<file path="src/rtl/memory_requester_pkg.sv">
// Shared defaults and FSM encoding for the memory requester and its watchdog.
package memory_requester_pkg;

    localparam int ADDRESS_WIDTH_DEF  = 10;
    localparam int DATA_WIDTH_DEF     = 16;
    localparam int TIMEOUT_CYCLES_DEF = 16;
    localparam int ERROR_COUNT_WIDTH  = 10;

    typedef enum logic [2:0] {
        ST_IDLE      = 3'd0,
        ST_ARM       = 3'd1,
        ST_WAIT_HIGH = 3'd2,
        ST_CAPTURE   = 3'd3,
        ST_GAP       = 3'd4,
        ST_DONE      = 3'd5
    } state_e;

    // The controller must see unlock drop for one cycle (GAP) to restart its sequence.
    function automatic logic drives_unlock(input state_e st);
        return (st == ST_ARM) || (st == ST_WAIT_HIGH) || (st == ST_CAPTURE);
    endfunction

endpackage

</file>
<file path="src/rtl/memory_watchdog.sv">
// Handshake phase timer: down-counter reloaded on every FSM state entry,
// flags expiry once the current phase has lasted TIMEOUT_CYCLES cycles.
module memory_watchdog #(
    parameter int TIMEOUT_CYCLES = 16
) (
    input  logic clk_i,
    input  logic rst_i,
    input  logic restart_i,
    output logic expired_o
);

    localparam int CW = $clog2(TIMEOUT_CYCLES + 1);
    localparam logic [CW-1:0] LOAD = CW'(TIMEOUT_CYCLES - 1);

    logic [CW-1:0] count_q, count_d;

    always_comb begin
        count_d = count_q;
        if (restart_i) begin
            count_d = LOAD;
        end else if (count_q != '0) begin
            count_d = count_q - 1'b1;
        end
    end

    always_ff @(posedge clk_i or posedge rst_i) begin
        if (rst_i) begin
            count_q <= LOAD;
        end else begin
            count_q <= count_d;
        end
    end

    assign expired_o = (count_q == '0);

endmodule

</file>
<file path="src/rtl/memory_requester.sv">
// Burst write/read-back requester driving memory_control through an unlock/ready handshake.
//   state     | meaning
//   IDLE      | waiting for start; burst parameters latched on accept
//   ARM       | unlock high, waiting to observe ready low
//   WAIT_HIGH | unlock high, waiting for ready to rise
//   CAPTURE   | read-back sampled and compared against the written word
//   GAP       | unlock low for one cycle, advance to next word
//   DONE      | burst finished; done pulses on the following cycle
module memory_requester
    import memory_requester_pkg::*;
#(
    parameter int ADDRESS_WIDTH  = ADDRESS_WIDTH_DEF,
    parameter int DATA_WIDTH     = DATA_WIDTH_DEF,
    parameter int TIMEOUT_CYCLES = TIMEOUT_CYCLES_DEF
) (
    input  logic                         clock,
    input  logic                         reset,
    input  logic                         start,
    input  logic [ADDRESS_WIDTH-1:0]     base_address,
    input  logic [ADDRESS_WIDTH-1:0]     word_count,
    input  logic [DATA_WIDTH-1:0]        seed,
    input  logic                         ready,
    input  logic [DATA_WIDTH-1:0]        buffer,
    output logic                         unlock,
    output logic [ADDRESS_WIDTH-1:0]     address,
    output logic [DATA_WIDTH-1:0]        data,
    output logic                         busy,
    output logic                         done,
    output logic [ERROR_COUNT_WIDTH-1:0] error_count,
    output logic                         timeout,
    output logic [DATA_WIDTH-1:0]        last_readback
);

    state_e                         state_q, state_d;
    logic [ADDRESS_WIDTH-1:0]       address_q, address_d;
    logic [ADDRESS_WIDTH-1:0]       count_q, count_d;
    logic [ADDRESS_WIDTH-1:0]       index_q, index_d;
    logic [DATA_WIDTH-1:0]          data_q, data_d;
    logic [DATA_WIDTH-1:0]          readback_q, readback_d;
    logic [ERROR_COUNT_WIDTH-1:0]   errors_q, errors_d;
    logic                           timeout_q, timeout_d;
    logic                           done_q, done_d;
    logic                           phase_restart;
    logic                           phase_expired;

    memory_watchdog #(
        .TIMEOUT_CYCLES (TIMEOUT_CYCLES)
    ) u_watchdog (
        .clk_i     (clock),
        .rst_i     (reset),
        .restart_i (phase_restart),
        .expired_o (phase_expired)
    );

    always_comb begin
        state_d    = state_q;
        address_d  = address_q;
        count_d    = count_q;
        index_d    = index_q;
        data_d     = data_q;
        readback_d = readback_q;
        errors_d   = errors_q;
        timeout_d  = timeout_q;
        done_d     = 1'b0;

        case (state_q)
            ST_IDLE: begin
                // done_q marks the cycle a burst just ended; a start there is dropped
                if (start && !done_q) begin
                    address_d = base_address;
                    data_d    = seed;
                    count_d   = word_count;
                    index_d   = '0;
                    errors_d  = '0;
                    timeout_d = 1'b0;
                    state_d   = (word_count == '0) ? ST_DONE : ST_ARM;
                end
            end
            ST_ARM: begin
                if (!ready) begin
                    state_d = ST_WAIT_HIGH;
                end else if (phase_expired) begin
                    timeout_d = 1'b1;
                    state_d   = ST_DONE;
                end
            end
            ST_WAIT_HIGH: begin
                if (ready) begin
                    state_d = ST_CAPTURE;
                end else if (phase_expired) begin
                    timeout_d = 1'b1;
                    state_d   = ST_DONE;
                end
            end
            ST_CAPTURE: begin
                readback_d = buffer;
                if ((buffer != data_q) && (errors_q != '1)) begin
                    errors_d = errors_q + 1'b1;
                end
                state_d = ST_GAP;
            end
            ST_GAP: begin
                index_d   = index_q + 1'b1;
                address_d = address_q + 1'b1;
                data_d    = data_q + 1'b1;
                state_d   = (index_d == count_q) ? ST_DONE : ST_ARM;
            end
            ST_DONE: begin
                done_d  = 1'b1;
                state_d = ST_IDLE;
            end
            default: state_d = ST_IDLE;
        endcase
    end

    assign phase_restart = (state_d != state_q);

    always_ff @(posedge clock or posedge reset) begin
        if (reset) begin
            state_q    <= ST_IDLE;
            address_q  <= '0;
            count_q    <= '0;
            index_q    <= '0;
            data_q     <= '0;
            readback_q <= '0;
            errors_q   <= '0;
            timeout_q  <= 1'b0;
            done_q     <= 1'b0;
        end else begin
            state_q    <= state_d;
            address_q  <= address_d;
            count_q    <= count_d;
            index_q    <= index_d;
            data_q     <= data_d;
            readback_q <= readback_d;
            errors_q   <= errors_d;
            timeout_q  <= timeout_d;
            done_q     <= done_d;
        end
    end

    assign unlock        = drives_unlock(state_q);
    assign busy          = (state_q != ST_IDLE);
    assign done          = done_q;
    assign address       = address_q;
    assign data          = data_q;
    assign error_count   = errors_q;
    assign timeout       = timeout_q;
    assign last_readback = readback_q;

endmodule

</file>
<file path="config.mk">
export PLATFORM = asap7
export DESIGN_NAME = memory_requester
export DESIGN_NICKNAME = d
export VERILOG_FILES = /design/src/rtl/memory_requester_pkg.sv /design/src/rtl/memory_watchdog.sv /design/src/rtl/memory_requester.sv
export SDC_FILE = /design/constraint.sdc
export NUM_CORES = 1
export LEC_CHECK = 0
export BUFFER_PORTS_ARGS = -buffer_cell BUFx2_ASAP7_75t_R
export CAP_MARGIN = 40
export CORE_MARGIN = 1
export CORE_UTILIZATION = 56
export CORNER = TC
export CTS_BUF_LIST = BUFx16f_ASAP7_75t_R
export CTS_CLUSTER_SIZE = 8
export DETAILED_ROUTE_END_ITERATION = 6
export PLACE_DENSITY = 0.87
export SKIP_LAST_GASP = 1
export SYNTH_ARGS = -nofsm -noshare
export SYNTH_HDL_FRONTEND = slang
export SYNTH_SLANG_ARGS = --single-unit
</file>
<file path="constraint.sdc">
# times in ps, capacitances in fF
create_clock -name clock -period 390 [get_ports clock]
set_clock_uncertainty 5 [all_clocks]
set_input_delay 19.5 -clock clock [delete_from_list [all_inputs] [get_ports clock]]
set_output_delay 19.5 -clock clock [all_outputs]
set_load 5 [all_outputs]
</file>
==> metrics.yaml, run 1 <==
critical_path:
  r2r_slack_ps: 37
  startpoint: "state_q[1]$_DFF_PP0_"
  critPathKind: "reg -> reg"
  rr_endpoint: "error_count[2]$_DFFE_PP0P_"
  cp-start-kind: "flip-flop"
  reg2reg_depth: 7
  setup.worst_path.end_class: "flip-flop"
  cp_slowest_stage_delay_ps: 62
  critPathCapture: "error_count[2]$_DFFE_PP0P_"
  r2r-start: "state_q[1]$_DFF_PP0_"
  critPathArrivalTime_ps: 374
  crit_fanout: 11
  path_cells: "BUFx3 > INVx1 > AND3x1 > OAI21x1 > AO21x1 > NAND2x1 > AO32x1"
  cp.required_ps: 411
  crit_slowest_cell: "DFFASRHQNx1"
die:
  dieHeight_um: 13.3
  initial_core_util_pct: 57.6
  die_area_um2: 177
  rows: 41
  io_pins: 112
  die_w_um: 13.3
  core_area_um2: 124
sta:
  tightestPinTransition_ps: 120
  min_period_ps: 353
  slew_viol_final: 0
  setup-violations-final: 0
  finalHoldViolCount: 0
  slew_headroom_pct: 62.6
  fmax_ghz: 2.83
  timing.setup.tns_ps: 0
  layout_worst_path_cycle_share_pct: 90.5
  grt_setup_unrepaired: "false"
cells_and_area:
  multi_input_area_um2: 34.8
  stdcell_count: 834
  nets: 804
  syn_to_final_growth_pct: 27.5
  layout-drive-gt1-share_pct: 38.7
  mostFrequentLayoutCells: "BUFx2 (144), INVx1 (84), DFFASRHQNx1 (82), TIEHIx1 (82), OA21x2 (41)"
  diodes: 0
  final_common_cell: "BUFx2"
  n_fill_cell: 561
  seqCellArea_um2: 31.1
  fin_util_pct: 73.4
clocking:
  cts_tree: "done"
  clock-sinks: 82
  clk_latency_ps: 48
  htree_levels: 3
  numCtsBuffers: 9
  ctsResizeCount: 0
  clockRootBuffer: "BUFx16f"
  cts_setup_buffers: 0
  clkTransAtPathRegs_ps: 12
  clockBufferDepth: 2
placed_design:
  dp_hpwl_mm: 1.18
  io_buffers: 111
  place_congestion: 0.601
  placedCellCount: 786
power:
  power.internal_mw: 0.884
  p_seq_share_pct: 30.2
  power_density_mw_per_mm2: 16400
  swShare_pct: 40.9
  comb_power_share_pct: 52.3
  p_clk_share_pct: 17.5
  ir_drop_uv: 10700
  switchingPower_mw: 0.612
  p_leak_nw: 66.2
global_routing:
  grt_pass1_vias: 5285
  grt.total_usage_pct: 11.0
  grt_pass1_wl_mm: 2.55
  grt.overflow.total: 0
  grt_max_degree: 58
logic_synthesis:
  synth_cell_type_count: 29
  syn_avg_cell_area_um2: 0.138
  synth_top_area_share_pct: 43.4
  synth_area_leader_cell: "DFFASRHQNx1"
  yosysWarnings: 1
  synth_cells: 518
  syn_area_um2: 71.6
  seq_area_frac_synth_pct: 43.4
  ys_ff_latch: 82
  synth_area_leaders: "DFFASRHQNx1 (43%), OA21x2 (5.8%), INVx1 (5.1%), XOR2x2 (4.3%), NAND2x1 (4.2%)"
detailed_routing:
  m3WireLength_um: 792
  drtIter0Drc: 105
  m4_length_um: 201
  first_pass_iters: 4
  postRouteAntennaNets: 0
  finalWirelength_mm: 1.59
  vias: 5790
  detail_route.wl_per_cell_um: 1.91
  wirelength_m2_um: 543
  via_per_inst: 6.94
  drc_errors: 0
status:
  status: "finished, final reports clean"
worst_hold_path:
  worstHoldPathType: "in -> reg"
flow_run:
  drv_cap: 0
==> metal layers <==
| metal | share of wire [%] | global-route usage [%] |
|---|---|---|
| M2 | 34 | 25.1 |
| M3 | 50 | 22.5 |
| M4 | 13 | 3.38 |
| M5 | 3.3 | 3.18 |
| M6 | 0 | 0 |
| M7 | 0 | 0 |
==> synthesized netlist by cell type <==
cell / number
INVx1: 83
DFFASRHQNx1: 82
OA21x2: 41
NAND2x1: 34
AO21x1: 32
BUFx2: 27
OR3x1: 25
AO32x1: 19
XOR2x2: 19
AND3x1: 17
XNOR2x2: 17
OAI21x1: 16
AND2x2: 13
OR2x2: 13
OR4x1: 13
NOR2x1: 12
AND4x1: 9
OAI22x1: 7
AO22x1: 6
AOI21x1: 6
OA211x2: 6
AND5x1: 5
AOI22x1: 5
OR5x1: 5
OA22x2: 2
BUFx3: 1
NAND3x1: 1
NOR3x1: 1
TIEHIx1: 1
==> through the flow <==
stage          hold WS (ps)  area, um^2  worst slack (ps)  total power, mW
6_report               5.52        91.3              37.0             1.50
4_1_cts                5.28        91.3              41.3             1.49
2_1_floorplan          22.4        75.1              11.4             1.06
3_3_place_gp           41.3        85.6              56.3             1.21
3_5_place_dp           41.7        85.6              42.4             1.22
5_1_grt                3.82        91.3              26.3             1.54
==> sequential cells by signal, summed over array words and instances, names as in the netlist <==
name	count
data	16
done	1
count_q	10
timeout	1
error_count	10
u_watchdog.count_q	5
last_readback	16
address	10
index_q	10
state_q	3
==> area by class of cell <==
type                       instances  area share, %
inverter                          83           3.99
timing repair buffer             166           13.7
clock buffer                       9           3.16
multi-input combinational        324           38.1
tap                               82           2.62
clock inverter                     6          0.383
sequential                        82           34.1
tie                               82           3.93
==> power groups by stage <==
stage | combinational (mW) | clock, mW | sequential, mW
after global routing | 0.812 | 0.272 | 0.458
after global placement | 0.761 | 0 | 0.453
final | 0.782 | 0.262 | 0.452
after CTS | 0.780 | 0.264 | 0.451
after floorplan | 0.619 | 0 | 0.444
after detailed placement | 0.770 | 0 | 0.455
==> worst min path at each step <==
stage	startpoint	end	slack, ps	cells past startpoint
finish	seed[1]	data[1]$_DFFE_PP0P_	6	3
global route	seed[2]	data[2]$_DFFE_PP0P_	4	4
CTS	seed[2]	data[2]$_DFFE_PP0P_	5	4
detailed placement	base_address[1]	address[1]$_DFFE_PP0P_	42	2
global placement	base_address[8]	address[8]$_DFFE_PP0P_	41	3
floorplan	base_address[1]	address[1]$_DFFE_PP0P_	22	1
==> cells by family (layout without fill, tap and decap cells) <==
family          count (synthesis)  count (layout)  synth area share (%)
simple gates                  148             148                  19.1
compound gates                140             140                  21.4
buf+inv                       111             264                  7.94
flops                          82              82                  43.4
xor+xnor                       36              36                  8.07
other cells                     1              82                0.0611
==> worst max-delay path, delay by kind of cell, from the launching register on <==
family / cells / cell delay [ps]
AOI/OAI and AO/OA: 3 / 100
and+or+nand+nor: 2 / 100
DFF: 1 / 62
buffers and inverters: 2 / 62
==> repair_timing <==
action,CTS,global route
endpoints found under the setup margin,0,0
hold buffers,33,0
hold endpoints to repair,53,0
Power figures use the tool's default switching activity.
==> run 2, diff against run 1 <==
CORE_UTILIZATION = 51   (was 56)
PLACE_DENSITY = 0.84   (was 0.87)
clock period = 300 ps   (was 390 ps; I/O delays follow)
==> metrics.yaml, run 2 (same netlist as run 1, synthesis figures left out) <==
status:
  status: "complete, but fails checks"
  violations: "setup timing"
power:
  ir_drop_uv: 7630  # -29%
  power_density_mw_per_mm2: 21400  # +31%
  p_leak_nw: 77.2  # +17%
clocking:
  cts_tree: "done"
  clockBufferDepth: 2  # unchanged
  clkTransAtPathRegs_ps: 12  # about the same
  clock-sinks: 82  # unchanged
  clockRootBuffer: "BUFx16f"
  clk_latency_ps: 51  # +3 ps
  htree_levels: 3  # unchanged
  numCtsBuffers: 9  # unchanged
die:
  io_pins: 112  # unchanged
  rows: 43  # +4.9%
  core_area_um2: 137  # +9.9%
  initial_core_util_pct: 52.4  # -5.2 points
  dieHeight_um: 13.8  # +4.1%
  die_w_um: 13.8  # +4.1%
  die_area_um2: 192  # +8.3%
global_routing:
  grt_pass1_wl_mm: 2.78  # +9.2%
  grt.overflow.total: 0  # unchanged
  grt.total_usage_pct: 11.2  # +0.15 points
  grt_max_degree: 33  # -43%
  grt_pass1_vias: 5792  # +9.6%
placed_design:
  io_buffers: 111  # unchanged
  dp_hpwl_mm: 1.28  # +9.1%
  place_congestion: 0.590  # -1.7%
  placedCellCount: 836  # +6.4%
cells_and_area:
  stdcell_count: 895  # +7.3%
  mostFrequentLayoutCells: "BUFx2 (145), DFFASRHQNx1 (82), TIEHIx1 (82)"
  final_common_cell: "BUFx2"
  layout-drive-gt1-share_pct: 44.1  # +5.4 points
  syn_to_final_growth_pct: 36.3
  diodes: 0  # unchanged
  nets: 860  # +7.0%
sta:
  min_period_ps: 321  # -31.7 ps
  slew_headroom_pct: 48.7  # -14 points
  slew_viol_final: 0  # unchanged
  layout_worst_path_cycle_share_pct: 107  # +17 points
  timing.setup.tns_ps: -64.8  # -64.8 ps
  finalHoldViolCount: 0  # unchanged
  grt_setup_unrepaired: "true"
  fmax_ghz: 3.11  # +9.9%
  layout_setup_ws_ps: -21.3  # -58.3 ps
  tightestPinTransition_ps: 164  # +44.4 ps
  setup-violations-final: 7  # +7
detailed_routing:
  postRouteAntennaNets: 0  # unchanged
  first_pass_iters: 4  # unchanged
  detail_route.wl_per_cell_um: 1.95  # +2.4%
  drtIter0Drc: 151  # +44%
  finalWirelength_mm: 1.75  # +9.9%
  drc_errors: 0  # unchanged
  vias: 6114  # +5.6%
  via_per_inst: 6.83  # -1.6%
critical_path:
  cp.required_ps: 323  # -88 ps
  critPathArrivalTime_ps: 344  # -30 ps
  reg2reg_depth: 6  # -1
  cp-start-kind: "flip-flop"
  crit_fanout: 3  # -8
  setup.worst_path.end_class: "flip-flop"
  critPathKind: "reg -> reg"
worst_hold_path:
  worstHoldPathType: "in -> reg"
  whs_path_depth: 4  # +1
flow_run:
  drv_cap: 0  # unchanged
-- run 2: cell type report --
type | instances | area (um^2)
clock buffers | 9 | 2.89
clock inverters | 7 | 0.539
fillers | 617 | 39.1
inverters | 83 | 3.72
multi-input cells | 325 | 35.2
flip-flops and latches | 82 | 31.1
well taps | 86 | 2.51
tie cells | 82 | 3.59
repair buffers | 221 | 18.0
-- run 2: timing repair --
action                                  CTS  global route
endpoints found under the setup margin   19            20
cloned                                    1             0
hold buffers                             33             1
endpoints found under the hold margin    57             1
resized for setup                         4             6
pin swaps                                 8            12
setup buffers                             6             3
-- run 2: path summary, 6_finish.rpt --
path	start	slack, ps	to
hold / removal	seed[13]	0.9	data[13]$_DFFE_PP0P_
min in group asynchronous	reset	11	last_readback[10]$_DFFE_PP0P_
setup reg to reg	data[0]$_DFFE_PP0P_	-21	data[15]$_DFFE_PP0P_
hold reg to reg	address[8]$_DFFE_PP0P_	60	address[8]$_DFFE_PP0P_
setup / recovery	data[0]$_DFFE_PP0P_	-21	data[15]$_DFFE_PP0P_
max in group asynchronous	reset	170	address[9]$_DFFE_PP0P_
-- run 2: metrics by stage --
stage | setup slack (ps) | utilization [%] | hold slack, ps | total power [mW] | cell area (um^2)
after detailed placement | -30.4 | 66.2 | 36.2 | 1.68 | 90.4
after global placement | -19.4 | 66.2 | 36.8 | 1.67 | 90.4
after floorplan | -75.0 | - | 17.9 | 1.39 | 75.6
after CTS | -11.7 | 71.1 | 0.469 | 2.07 | 97.1
final | -21.3 | 71.4 | 0.909 | 2.09 | 97.5
after global routing | -23.8 | 71.4 | 1.87 | 2.14 | 97.5
-- run 2: metal layers --
layer  GRT usage, %  wire length [um]  up-vias
M7                0                 0        -
M6                0                 0        0
M3             23.4               894      505
M1                -                 -     2259
M4             3.05               208       74
M2             24.0               564     3276
M5             4.17                81        0
-- run 2: critical path, stage by stage, from the launching register on --
cell	delay, ps
DFFASRHQNx1	60
OR5x1	53
OR5x1	54
OR4x1	41
OR3x1	40
NAND3x1	20
OA211x2	28
-- run 2: where the power goes --
group          internal [mW]  switching [mW]
Combinational          0.562           0.606
Clock                  0.215           0.143
Sequential             0.467          0.0943
Total                   1.24           0.843
==> run 3, diff against run 2 <==
CORE_UTILIZATION = 35   (was 51)
PLACE_DENSITY = 0.61   (was 0.84)
clock period = 380 ps   (was 300 ps; I/O delays follow)
==> metrics.yaml, run 3 (same netlist as run 1, synthesis figures left out) <==
power:
  power.internal_mw: 0.915  # -26%
  swShare_pct: 41.2  # +0.83 points
  switchingPower_mw: 0.642  # -24%
  p_seq_share_pct: 29.6  # +2.7 points
  comb_power_share_pct: 52.1  # -3.9 points
  p_leak_nw: 66.9  # -13%
  p_clk_share_pct: 18.3  # +1.2 points
  totalPowerFinal_mw: 1.56  # -25%
  ir_drop_uv: 4560  # -40%
  power_density_mw_per_mm2: 16900  # -21%
detailed_routing:
  vias: 5718  # -6.5%
  postRouteAntennaNets: 0  # unchanged
  via_per_inst: 6.66  # -2.6%
  drc_errors: 0  # unchanged
  drtIter0Drc: 139  # -7.9%
  finalWirelength_mm: 1.73  # -1.3%
  first_pass_iters: 4  # unchanged
  detail_route.wl_per_cell_um: 2.01  # +2.8%
cells_and_area:
  diodes: 0  # unchanged
  final_common_cell: "BUFx2"
  nets: 806  # -6.3%
  mostFrequentLayoutCells: "BUFx2 (143), INVx1 (83), DFFASRHQNx1 (82), TIEHIx1 (82), OA21x2 (41)"
  layout-drive-gt1-share_pct: 39.1  # -5.1 points
  syn_to_final_growth_pct: 28.9
sta:
  slew_viol_final: 0  # unchanged
  min_period_ps: 350  # +28.6 ps
  layout_worst_path_cycle_share_pct: 92.1  # -15 points
  setup-violations-final: 0  # -7
  slew_headroom_pct: 46.2  # -2.5 points
  finalHoldViolCount: 0  # unchanged
  timing.setup.tns_ps: 0  # +64.8 ps
  fmax_ghz: 2.86  # -8.2%
  tightestPinTransition_ps: 172  # +8.11 ps
  grt_setup_unrepaired: "false"
die:
  core_area_um2: 200  # +46%
  io_pins: 112  # unchanged
  initial_core_util_pct: 35.8  # -17 points
  rows: 52  # +21%
  die_area_um2: 266  # +39%
  die_w_um: 16.3  # +18%
  dieHeight_um: 16.3  # +18%
global_routing:
  grt.overflow.total: 0  # unchanged
  m4_usage_pct: 2.09  # -0.96 points
  grt_pass1_wl_mm: 2.72  # -2.3%
  use_m2_pct: 18.4  # -5.6 points
  grt_pass1_vias: 5422  # -6.4%
  gr-usage-m3_pct: 15.9  # -7.5 points
  grt.total_usage_pct: 7.91  # -3.3 points
  busiest_layer: "M2"
  grt_max_degree: 83  # +150%
clocking:
  htree_levels: 3  # unchanged
  clockRootBuffer: "BUFx16f"
  cts_setup_buffers: 0  # -6
  ctsHoldBuffers: 32  # -3.0%
  clkTransAtPathRegs_ps: 13  # about the same
  clock-sinks: 82  # unchanged
  cts_tree: "done"
  clockBufferDepth: 2  # unchanged
  numCtsBuffers: 9  # unchanged
  ctsResizeCount: 0  # -4
  clk_latency_ps: 49  # -3 ps
critical_path:
  critPathBufInv: 0  # unchanged
  path_cells: "OR5x1 > OR5x1 > OAI21x1 > AO21x1 > NAND2x1 > AO32x1"
  setup.worst_path.end_class: "flip-flop"
  crit_fanout: 11  # +8
  critPathKind: "reg -> reg"
  critPathArrivalTime_ps: 388  # +43 ps
  cp_slowest_stage_delay_ps: 77  # +17 ps
  cp_top_family: "simple AND/OR/NAND/NOR gates"
  cp.required_ps: 418  # +95 ps
  crit_slowest_cell: "DFFASRHQNx1"
  cp-start-kind: "flip-flop"
  worst_path_most_repeated_cell: "OR5x1"
status:
  status: "finished, final reports clean"
placed_design:
  place_congestion: 0.579  # -2.0%
  dp_hpwl_mm: 1.27  # -1.1%
  io_buffers: 111  # unchanged
flow_run:
  drv_cap: 0  # unchanged
worst_hold_path:
  worstHoldPathType: "in -> async"
-- run 3: metrics by stage --
stage                     utilization, %  area, um^2  setup slack [ps]  hold slack, ps  cells
final                               46.1        92.3              30.1            1.29    859
after global routing                46.1        92.3              19.5            3.32    859
after CTS                           46.1        92.3              33.4            3.25    859
after detailed placement            43.2        86.5              34.2            41.2    811
after global placement              43.2        86.5              40.9            40.7    811
after floorplan                        -        75.1              1.44            21.9    599
-- run 3: layer usage --
| layer | wire length (um) | share of wire (%) |
|---|---|---|
| M2 | 680 | 39 |
| M3 | 838 | 49 |
| M4 | 152 | 8.8 |
| M5 | 55 | 3.2 |
| M6 | 0 | 0 |
| M7 | 0 | 0 |
-- run 3: power by group through the flow --
stage                     Combinational, mW  Clock (mW)  Sequential [mW]
final                                 0.811       0.285            0.461
after global routing                  0.846       0.297            0.469
after CTS                             0.813       0.287            0.461
after detailed placement              0.804           0            0.465
after global placement                0.798           0            0.462
after floorplan                       0.635           0            0.455
-- run 3: layout make-up --
type                            instances  area, um^2
Clock buffer                            9        2.89
Clock inverter                          7       0.554
Tap cell                              104        3.03
Sequential cell                        82        31.1
Multi-Input combinational cell        324        34.8
Tie cell                               82        3.59
Fill cell                            1012         108
Inverter                               83        3.65
Timing Repair Buffer                  168        12.7
-- run 3: worst min-delay path, stage by stage --
cell    delay, ps
BUFx2          16
INVx2           6
BUFx6f         45
-- run 3: worst paths after layout --
check                                           startpoint                           endpoint  slack [ps]  depth (start not counted)
worst min-delay path                                 reset             count_q[6]$_DFFE_PP0P_           1                          3
worst max-delay path            error_count[0]$_DFFE_PP0P_         error_count[8]$_DFFE_PP0P_          30                          6
worst max register to register  error_count[0]$_DFFE_PP0P_         error_count[8]$_DFFE_PP0P_          30                          6
worst min register to register      address[8]$_DFFE_PP0P_             address[8]$_DFFE_PP0P_          58                          1
min in group clock                                 seed[2]                data[2]$_DFFE_PP0P_           5                          4
max in group asynchronous                            reset  u_watchdog.count_q[0]$_DFFE_PP1P_         295                          3
